<file path="config.mk">
export PLATFORM = asap7
export DESIGN_NAME = mul_div_unit
export DESIGN_NICKNAME = d
export VERILOG_FILES = /design/src/rtl/mdu_pkg.sv /design/src/rtl/mdu_sign_fix.sv /design/src/rtl/mul_div_unit.sv
export SDC_FILE = /design/constraint.sdc
export NUM_CORES = 1
export LEC_CHECK = 0
export ABC_AREA = 1
export CAP_MARGIN = 10
export CORE_ASPECT_RATIO = 1.25
export CORE_MARGIN = 1.5
export CORE_UTILIZATION = 42
export CORNER = TC
export DETAILED_ROUTE_END_ITERATION = 6
export DONT_BUFFER_PORTS = 1
export MAX_ROUTING_LAYER = M5
export PLACE_DENSITY = 0.58
export SLEW_MARGIN = 20
export SYNTH_ARGS = -nofsm -noshare
export SYNTH_HDL_FRONTEND = slang
export SYNTH_HIERARCHICAL = 1
export SYNTH_MINIMUM_KEEP_SIZE = 0
export SYNTH_SLANG_ARGS = --single-unit
</file>
<file path="constraint.sdc">
# times in ps, capacitances in fF
create_clock -name clk -period 460 [get_ports clk]
set_clock_uncertainty 15 [all_clocks]
set_input_delay 23 -clock clk [delete_from_list [all_inputs] [get_ports clk]]
set_output_delay 23 -clock clk [all_outputs]
set_load 1 [all_outputs]
</file>
<file path="src/rtl/mdu_pkg.sv">
// ============================================================================
// Module   : mdu_pkg
// Brief    : Shared widths, iteration count, op encoding and FSM states.
// Revision : 1.0
// ============================================================================
`default_nettype none

package mdu_pkg;

    localparam int XLEN = 32;
    localparam int ITER = 32;

    localparam logic OP_MUL = 1'b0;
    localparam logic OP_DIV = 1'b1;

    typedef enum logic [1:0] {
        IDLE  = 2'd0,
        CALC  = 2'd1,
        FIXUP = 2'd2
    } state_t;

endpackage

`default_nettype wire

</file>
<file path="src/rtl/mdu_sign_fix.sv">
// ============================================================================
// Module   : mdu_sign_fix
// Brief    : Conditional two's-complement negation (magnitude / sign restore).
// Revision : 1.0
// ============================================================================
`default_nettype none

module mdu_sign_fix #(
    parameter int WIDTH = 32
) (
    input  logic [WIDTH-1:0] i_value,
    input  logic             i_negate,
    output logic [WIDTH-1:0] o_result
);

    assign o_result = i_negate ? -i_value : i_value;

endmodule

`default_nettype wire

</file>
<file path="src/rtl/mul_div_unit.sv">
// ============================================================================
// Module   : mul_div_unit
// Brief    : Iterative radix-2 32-bit multiply/divide producing HI/LO.
// Revision : 1.0
// ============================================================================
`default_nettype none

module mul_div_unit
    import mdu_pkg::*;
#(
    parameter int WIDTH = XLEN
) (
    input  logic             clk,
    input  logic             rst,
    input  logic             start,
    input  logic [WIDTH-1:0] inA,
    input  logic [WIDTH-1:0] inB,
    input  logic             mul0_div1_sel,
    input  logic             is_signed,
    output logic             busy,
    output logic             done,
    output logic [WIDTH-1:0] outH,
    output logic [WIDTH-1:0] outL
);

    localparam int                 c_CNT_W = $clog2(ITER);
    localparam logic [c_CNT_W-1:0] c_LAST  = c_CNT_W'(ITER - 1);

    state_t               r_state;
    state_t               w_stateNext;
    logic [c_CNT_W-1:0]   r_count;
    logic                 r_isDiv;
    logic                 r_negL;
    logic                 r_negH;
    logic                 r_divZero;
    logic [WIDTH-1:0]     r_origA;
    logic [WIDTH-1:0]     r_opnd;
    logic [2*WIDTH-1:0]   r_acc;
    logic [WIDTH-1:0]     r_outH;
    logic [WIDTH-1:0]     r_outL;
    logic                 r_done;

    logic                 w_capture;
    logic                 w_step;
    logic                 w_finish;
    logic                 w_signA;
    logic                 w_signB;
    logic [WIDTH-1:0]     w_magA;
    logic [WIDTH-1:0]     w_magB;
    logic [WIDTH:0]       w_mulSum;
    logic [2*WIDTH-1:0]   w_mulNext;
    logic [WIDTH:0]       w_divTrial;
    logic                 w_divGe;
    logic [WIDTH-1:0]     w_divDiff;
    logic [2*WIDTH-1:0]   w_divNext;
    logic [2*WIDTH-1:0]   w_prodFix;
    logic [WIDTH-1:0]     w_quoFix;
    logic [WIDTH-1:0]     w_remFix;

    assign w_signA = is_signed & inA[WIDTH-1];
    assign w_signB = is_signed & inB[WIDTH-1];

    mdu_sign_fix #(.WIDTH(WIDTH)) u_magA (
        .i_value  (inA),
        .i_negate (w_signA),
        .o_result (w_magA)
    );

    mdu_sign_fix #(.WIDTH(WIDTH)) u_magB (
        .i_value  (inB),
        .i_negate (w_signB),
        .o_result (w_magB)
    );

    mdu_sign_fix #(.WIDTH(2*WIDTH)) u_fixProd (
        .i_value  (r_acc),
        .i_negate (r_negL),
        .o_result (w_prodFix)
    );

    mdu_sign_fix #(.WIDTH(WIDTH)) u_fixQuo (
        .i_value  (r_acc[WIDTH-1:0]),
        .i_negate (r_negL),
        .o_result (w_quoFix)
    );

    mdu_sign_fix #(.WIDTH(WIDTH)) u_fixRem (
        .i_value  (r_acc[2*WIDTH-1:WIDTH]),
        .i_negate (r_negH),
        .o_result (w_remFix)
    );

    // Multiply: acc = {partial product, remaining multiplier bits}, shift right.
    assign w_mulSum  = {1'b0, r_acc[2*WIDTH-1:WIDTH]}
                     + {1'b0, (r_acc[0] ? r_opnd : {WIDTH{1'b0}})};
    assign w_mulNext = {w_mulSum, r_acc[WIDTH-1:1]};

    // Divide: acc = {partial remainder, dividend/quotient}, shift left.
    assign w_divTrial = r_acc[2*WIDTH-1:WIDTH-1];
    assign w_divGe    = (w_divTrial >= {1'b0, r_opnd});
    assign w_divDiff  = w_divTrial[WIDTH-1:0] - r_opnd;
    assign w_divNext  = {(w_divGe ? w_divDiff : w_divTrial[WIDTH-1:0]),
                         r_acc[WIDTH-2:0], w_divGe};

    always_ff @(posedge clk) begin
        if (rst) begin
            r_state <= IDLE;
        end else begin
            r_state <= w_stateNext;
        end
    end

    always_comb begin
        w_stateNext = r_state;
        w_capture   = 1'b0;
        w_step      = 1'b0;
        w_finish    = 1'b0;
        case (r_state)
            IDLE: begin
                if (start) begin
                    w_capture   = 1'b1;
                    w_stateNext = CALC;
                end
            end
            CALC: begin
                w_step = 1'b1;
                if (r_count == c_LAST) begin
                    w_stateNext = FIXUP;
                end
            end
            FIXUP: begin
                w_finish    = 1'b1;
                w_stateNext = IDLE;
            end
            default: w_stateNext = IDLE;
        endcase
    end

    always_ff @(posedge clk) begin
        if (rst) begin
            r_count   <= '0;
            r_isDiv   <= 1'b0;
            r_negL    <= 1'b0;
            r_negH    <= 1'b0;
            r_divZero <= 1'b0;
            r_origA   <= '0;
            r_opnd    <= '0;
            r_acc     <= '0;
            r_outH    <= '0;
            r_outL    <= '0;
            r_done    <= 1'b0;
        end else begin
            r_done <= w_finish;
            if (w_capture) begin
                r_count   <= '0;
                r_isDiv   <= mul0_div1_sel;
                r_origA   <= inA;
                r_divZero <= (inB == '0);
                r_negL    <= w_signA ^ w_signB;
                r_negH    <= w_signA;
                if (mul0_div1_sel == OP_DIV) begin
                    r_opnd <= w_magB;
                    r_acc  <= {{WIDTH{1'b0}}, w_magA};
                end else begin
                    r_opnd <= w_magA;
                    r_acc  <= {{WIDTH{1'b0}}, w_magB};
                end
            end
            if (w_step) begin
                r_count <= r_count + c_CNT_W'(1);
                r_acc   <= r_isDiv ? w_divNext : w_mulNext;
            end
            if (w_finish) begin
                // Divide by zero reports the dividend exactly as it arrived.
                if (r_isDiv && r_divZero) begin
                    r_outH <= r_origA;
                    r_outL <= '1;
                end else if (r_isDiv) begin
                    r_outH <= w_remFix;
                    r_outL <= w_quoFix;
                end else begin
                    {r_outH, r_outL} <= w_prodFix;
                end
            end
        end
    end

    assign busy = (r_state != IDLE);
    assign done = r_done;
    assign outH = r_outH;
    assign outL = r_outL;

endmodule

`default_nettype wire

</file>
==> flow_summary.toml, run 1 <==
[floorplan]
floorplan.core_area_um2 = 948
floorplan.rows = 127
die_h_um = 37.6
number_of_ports_placed_on_the_die_boundary = 135
die_wd_um = 30.7
die-area_mm2 = 0.00116
initial_core_util_pct = 42.5

[logic_synthesis]
synth_cells = 3778
synth.largest_area_cell = "DFFHQNx1_ASAP7_75t_R"
synth_seq_cells = 204
netlist.area_leader.share_pct = 14.8
synth.yosys.seq_area_share_pct = 14.8
yosysUniqueCellTypes = 43
cell_area_synth_um2 = 403
yosys-top-cells-count = "NOR2x1_ASAP7_75t_R, NAND2x1_ASAP7_75t_R, INVx1_ASAP7_75t_R"
yosys-top-cells-area = "DFFHQNx1_ASAP7_75t_R, NOR2x1_ASAP7_75t_R, NAND2x1_ASAP7_75t_R"
nets_in_the_synthesized_netlist = 3849
yosysWarningCount = 37
synth.most_common_cell = "NOR2x1_ASAP7_75t_R"
synthesis.area_per_instance_um2 = 0.107
postSynth.topFlopCell = "DFFHQNx1_ASAP7_75t_R"
async_flop_share_pct = 0

[routing]
initialDrtViolationCount = 666
detailroute.via_count = 33300
routed_vias_inst = 7.78
antenna_violating_nets_post_route = 0
drc = 0
wl_um = 13600
detailedRoute.firstPassIterationCount = 4
wl_per_cell_um = 3.16

[min_path]
worst_hold_startpoint = "inB[25]"
hold_path.class = "in2reg"

[clock_tree]
tritoncts = "done"
clock_tree.htree_level_count = 1
clock_transition_at_the_registers_of_the_reported_paths_ps = 16
clock-root-buffer = "BUFx8_ASAP7_75t_R"
cts_inserted_buffers = 15
insertion_delay_ps = 90
clkSinkCount = 204
cts-root-to-sink-buffers = 3

[critical_path]
cp-end-kind = "flop"
worstReg2RegStart = "r_opnd[7]$_SDFFE_PP0P_"
worst_setup_path_start_kind = "flop"
cp_data_arrival_time_ps = 505
highest_net_fanout_along_the_worst_path = 34
timing.critical_path.required_ps = 519
crit_start = "r_opnd[7]$_SDFFE_PP0P_"
path_class = "reg2reg"

[global_routing]
grt_pass1_vias = 28900
globalRouteOverflowTotal = 0
maximum_number_of_pins_on_one_net_before_global_route_repair = 124
grtUsageTotal_pct = 17.7
global_route_wire_length_before_repair_um = 18900

[sta]
fmax_achieved_mhz = 2240
unrepaired_setup_endpoints_after_global_routing = "no"
finalWorstSetupSlack_ps = 14.3
timing_max_transition_violations_final = 0
finalHoldViolations = 0
final.setup.tns_ps = 0
max_slew_margin_pct = 33.2
fin_crit_sh_pct = 96.9
setup_viol = 0
timing.final.crit_period_ps = 446
max_slew.worst_pin.slew_ps = 214

[place]
port_buffers = 0
place_hpwl_um = 10400
pre_cts_ws_ps = 19.8
place_congestion = 0.709

[outcome]
outcome = "complete, no violations"

[layout]
post_route_cells_drive_above_1_share_pct = 27.4
nets = 4031
areaGrowthSynthToFinish_pct = 7.31
fill_cells = 5401
n_antenna_cell = 0

[power_and_ir_drop]
pwr_density_cell_mw_per_mm2 = 5430
max-vdd-ir-drop_uv = 2130
p_leak_nw = 387

[run]
cap_viol_max_count = 0
cell usage in the layout (no fill, tap or decap), types with 70 or more instances in the layout:
cell / synthesis / routed
XNOR2x2_ASAP7_75t_R: 70 / 70
NOR2x1_ASAP7_75t_R: 532 / 531
BUFx2_ASAP7_75t_R: 141 / 220
INVx1_ASAP7_75t_R: 469 / 461
DFFHQNx1_ASAP7_75t_R: 204 / 195
AO21x1_ASAP7_75t_R: 344 / 343
BUFx3_ASAP7_75t_R: 20 / 110
NAND2x1_ASAP7_75t_R: 527 / 526
AND2x2_ASAP7_75t_R: 121 / 121
AOI21x1_ASAP7_75t_R: 287 / 287
OAI21x1_ASAP7_75t_R: 280 / 280
OA21x2_ASAP7_75t_R: 238 / 238
XOR2x2_ASAP7_75t_R: 140 / 140
path summary, 6_finish.rpt:
| path | end | slack (ps) | depth (start not counted) |
|---|---|---|---|
| setup / recovery | r_acc[36]$_SDFFE_PP0P_ | 14 | 13 |
| hold / removal | r_acc[25]$_SDFFE_PP0P_ | 4 | 6 |
| setup reg to reg | r_acc[36]$_SDFFE_PP0P_ | 14 | 13 |
| hold reg to reg | r_count[0]$_SDFFE_PP0P_ | 54 | 1 |
sequential cells by signal, indices dropped and copies added (netlist names):
name,count
r_negL,1
r_negH,1
outL,32
r_state,2
r_count,5
done,1
r_divZero,1
r_origA,32
outH,32
r_acc,64
r_opnd,32
r_isDiv,1
routing by layer:
layer | vias to the layer above | global-route usage (%) | wire length [um]
M1 | 12500 | - | -
M2 | 18600 | 29.6 | 4700
M3 | 2009 | 30.9 | 7190
M4 | 189 | 2.70 | 1340
M5 | 0 | 2.04 | 319
M6 | 0 | - | 0
M7 | - | - | 0
what timing repair did:
| item | 4_1_cts | 5_1_grt |
|---|---|---|
| setup buffers | 0 | 11 |
| hold buffers | 221 | 0 |
| setup endpoints to repair | 0 | 5 |
| endpoints found under the hold margin | 130 | 0 |
where the power goes:
group	internal (mW)	total (mW)	leakage, nW	switching (mW)
Sequential	0.567	0.603	46.0	0.0362
Clock	0.265	0.486	9.30	0.221
Combinational	0.495	1.26	332	0.766
critical path: stages, from the launching register on:
cell,delay (ps)
DFFHQNx1_ASAP7_75t_R,86
XNOR2x2_ASAP7_75t_R,50
NAND2x1_ASAP7_75t_R,23
NOR2x1_ASAP7_75t_R,25
NAND2x1_ASAP7_75t_R,24
AOI21x1_ASAP7_75t_R,19
OAI21x1_ASAP7_75t_R,21
NAND2x2_ASAP7_75t_R,16
BUFx6f_ASAP7_75t_R,35
NAND2x2_ASAP7_75t_R,24
OAI21x1_ASAP7_75t_R,13
AO21x1_ASAP7_75t_R,26
AOI21x1_ASAP7_75t_R,13
BUFx2_ASAP7_75t_R,22
area by class of cell:
class | count | area (um2) | area share, %
clock inverter | 5 | 0.642 | 0.148
sequential | 204 | 59.6 | 13.8
multi-input combinational | 2889 | 305 | 70.6
inverter | 495 | 22.5 | 5.19
clock buffer | 20 | 5.64 | 1.30
tap | 318 | 9.27 | 2.14
timing repair buffer | 355 | 29.6 | 6.83
per-stage QoR:
step	power, mW	hold WS (ps)	cell area [um2]	util [%]	cells
2_1_floorplan	1.65	18.8	403	-	3778
3_3_place_gp	1.80	17.4	409	43.1	4029
4_1_cts	2.33	0.0784	431	45.5	4275
3_5_place_dp	1.80	17.1	409	43.1	4029
6_report	2.35	4.28	433	45.6	4286
5_1_grt	2.41	0.287	433	45.6	4286
logic make-up after synthesis:
kind of cell,count (synthesis),synth area share (%)
simple gates,1404,33.0
compound gates,1240,32.9
buf+inv,685,9.53
xor+xnor,240,9.66
flops,204,14.8
fa+ha+maj,5,0.199
Note: power is estimated with default switching activity, not from simulation.
==> inputs of run 2 (changes only) <==
CTS_BUF_LIST = BUFx4_ASAP7_75t_R   (was unset)
==> run 2 against run 1 <==
  * Final area grew 1.9%
  * Setup slack got worse by 10 ps
  * Sequential share of layout area fell by 0.26 points
  * Power rose by 0.25%
  * Register-to-register slack got worse by 10 ps
  * Routed wire length up 0.80%
  * Maximum frequency fell by 2.3%
==> flow_summary.toml, run 2 (same netlist as run 1, synthesis figures left out) <==
[layout]
layout.core_utilization_pct = 46.5
nets = 4163
finalInstanceArea_um2 = 441
flip_flop_count_of_the_largest_register_after_layout = 64
n_antenna_cell = 0
final_cells = 4438
areaGrowthSynthToFinish_pct = 9.34
registers.top_by_ff_count = "r_acc"
post_route_cells_drive_above_1_share_pct = 30.1
most-common-layout-cells = "NOR2x1_ASAP7_75t_R, NAND2x1_ASAP7_75t_R, INVx1_ASAP7_75t_R"
layout.cells.most_common = "NOR2x1_ASAP7_75t_R"

[global_routing]
grt_pass1_vias = 29800
grtUsageTotal_pct = 17.9
maximum_number_of_pins_on_one_net_before_global_route_repair = 124
globalRouteOverflowTotal = 0
global_route_wire_length_before_repair_um = 19100

[power_and_ir_drop]
p_total_mw = 2.36
pwr_density_cell_mw_per_mm2 = 5350
p_leak_nw = 393
max-vdd-ir-drop_uv = 1580

[sta]
fin_crit_sh_pct = 99.1
max_slew_margin_pct = 29.0
max_slew.worst_pin.slew_ps = 227
timing_max_transition_violations_final = 0
setup_viol = 0
unrepaired_setup_endpoints_after_global_routing = "no"
timing.final.crit_period_ps = 456
finalHoldViolations = 0
fmax_achieved_mhz = 2190
final.setup.tns_ps = 0

[floorplan]
number_of_ports_placed_on_the_die_boundary = 135
floorplan.core_area_um2 = 948
initial_core_util_pct = 42.5
floorplan.rows = 127
die-area_mm2 = 0.00116
die_wd_um = 30.7
die_h_um = 37.6

[place]
port_buffers = 0
place_hpwl_um = 10400
place_congestion = 0.709
dpl-instance-area_um2 = 409
place.detailed.instances = 4029

[critical_path]
path_class = "reg2reg"
highest_net_fanout_along_the_worst_path = 34
worst_setup_path_start_kind = "flop"
cp-end-kind = "flop"
cp_data_arrival_time_ps = 531
timing.critical_path.required_ps = 535

[routing]
antenna_violating_nets_post_route = 0
detailedRoute.firstPassIterationCount = 4
initialDrtViolationCount = 587
routed_vias_inst = 7.65
drc = 0
wl_per_cell_um = 3.08
wl_um = 13700
detailroute.via_count = 33900

[clock_tree]
insertion_delay_ps = 107
cts_inserted_buffers = 42
clkSinkCount = 204
clock_tree.htree_level_count = 2
tritoncts = "done"
clock_transition_at_the_registers_of_the_reported_paths_ps = 18
cts-root-to-sink-buffers = 3
clock-root-buffer = "BUFx4_ASAP7_75t_R"

[outcome]
outcome = "complete, no violations"

[min_path]
hold_path.class = "in2reg"

[run]
cap_viol_max_count = 0
==> run 2: changes by cell type in the layout (fill, tap and decap cells not counted), moves of 2 or more <==
cell,change
BUFx16f_ASAP7_75t_R,-12
BUFx2_ASAP7_75t_R,+103
BUFx24_ASAP7_75t_R,-2
BUFx4_ASAP7_75t_R,+56
BUFx8_ASAP7_75t_R,-2
INVx2_ASAP7_75t_R,+9
INVx3_ASAP7_75t_R,+3
==> run 2: metrics by stage <==
step           setup slack, ps  hold slack, ps
2_1_floorplan             47.8            18.8
3_3_place_gp              21.8            17.4
3_5_place_dp              19.8            17.1
4_1_cts                   10.3          0.0866
5_1_grt                  0.822           0.100
6_report                  4.00            7.71
==> run 2: metal layers <==
metal / routed length, um / global-route usage, % / vias up / share of wire, %
M3: 7040 / 30.2 / 2081 / 52
M7: 0 / - / - / 0
M2: 4550 / 28.4 / 18800 / 33
M4: 1530 / 4.44 / 287 / 11
M5: 543 / 3.40 / 0 / 4.0
M1: - / - / 12800 / -
M6: 0 / - / 0 / 0
==> run 2: what timing repair did <==
item | CTS | global route
hold buffers | 322 | 4
setup buffers | 0 | 11
endpoints found under the hold margin | 135 | 4
endpoints found under the setup margin | 0 | 9
==> run 2: path summary, 6_finish.rpt <==
| kind | from | endpoint | slack [ps] | cells past startpoint |
|---|---|---|---|---|
| setup / recovery | r_opnd[7]$_SDFFE_PP0P_ | r_acc[36]$_SDFFE_PP0P_ | 4 | 13 |
| hold / removal | inB[18] | r_divZero$_SDFFE_PP0P_ | 8 | 6 |
| setup reg to reg | r_opnd[7]$_SDFFE_PP0P_ | r_acc[36]$_SDFFE_PP0P_ | 4 | 13 |
| hold reg to reg | r_count[0]$_SDFFE_PP0P_ | r_count[0]$_SDFFE_PP0P_ | 54 | 1 |
==> run 2: power by group <==
part           internal [mW]  switching, mW
registers              0.565         0.0364
clock network          0.226          0.235
logic                  0.517          0.777
==> run 2: cell type report <==
cell class	count	area, um2
fill	5466	507
multi-input combinational	2889	305
sequential	204	59.6
timing repair buffer	460	37.3
inverter	495	22.5
tap	318	9.27
clock buffer	56	5.72
clock inverter	16	1.06
==> run 2: worst max-delay path, cell delays in order (launching register included) <==
cell and delay (ps):
DFFHQNx1_ASAP7_75t_R 86, XNOR2x2_ASAP7_75t_R 50, NAND2x1_ASAP7_75t_R 23, NOR2x1_ASAP7_75t_R 24, NAND2x1_ASAP7_75t_R 24, AOI21x1_ASAP7_75t_R 19, OAI21x1_ASAP7_75t_R 21, NAND2x2_ASAP7_75t_R 16
BUFx6f_ASAP7_75t_R 33, NAND2x2_ASAP7_75t_R 25, OAI21x1_ASAP7_75t_R 14, AO21x1_ASAP7_75t_R 26, AOI21x1_ASAP7_75t_R 13, BUFx2_ASAP7_75t_R 23
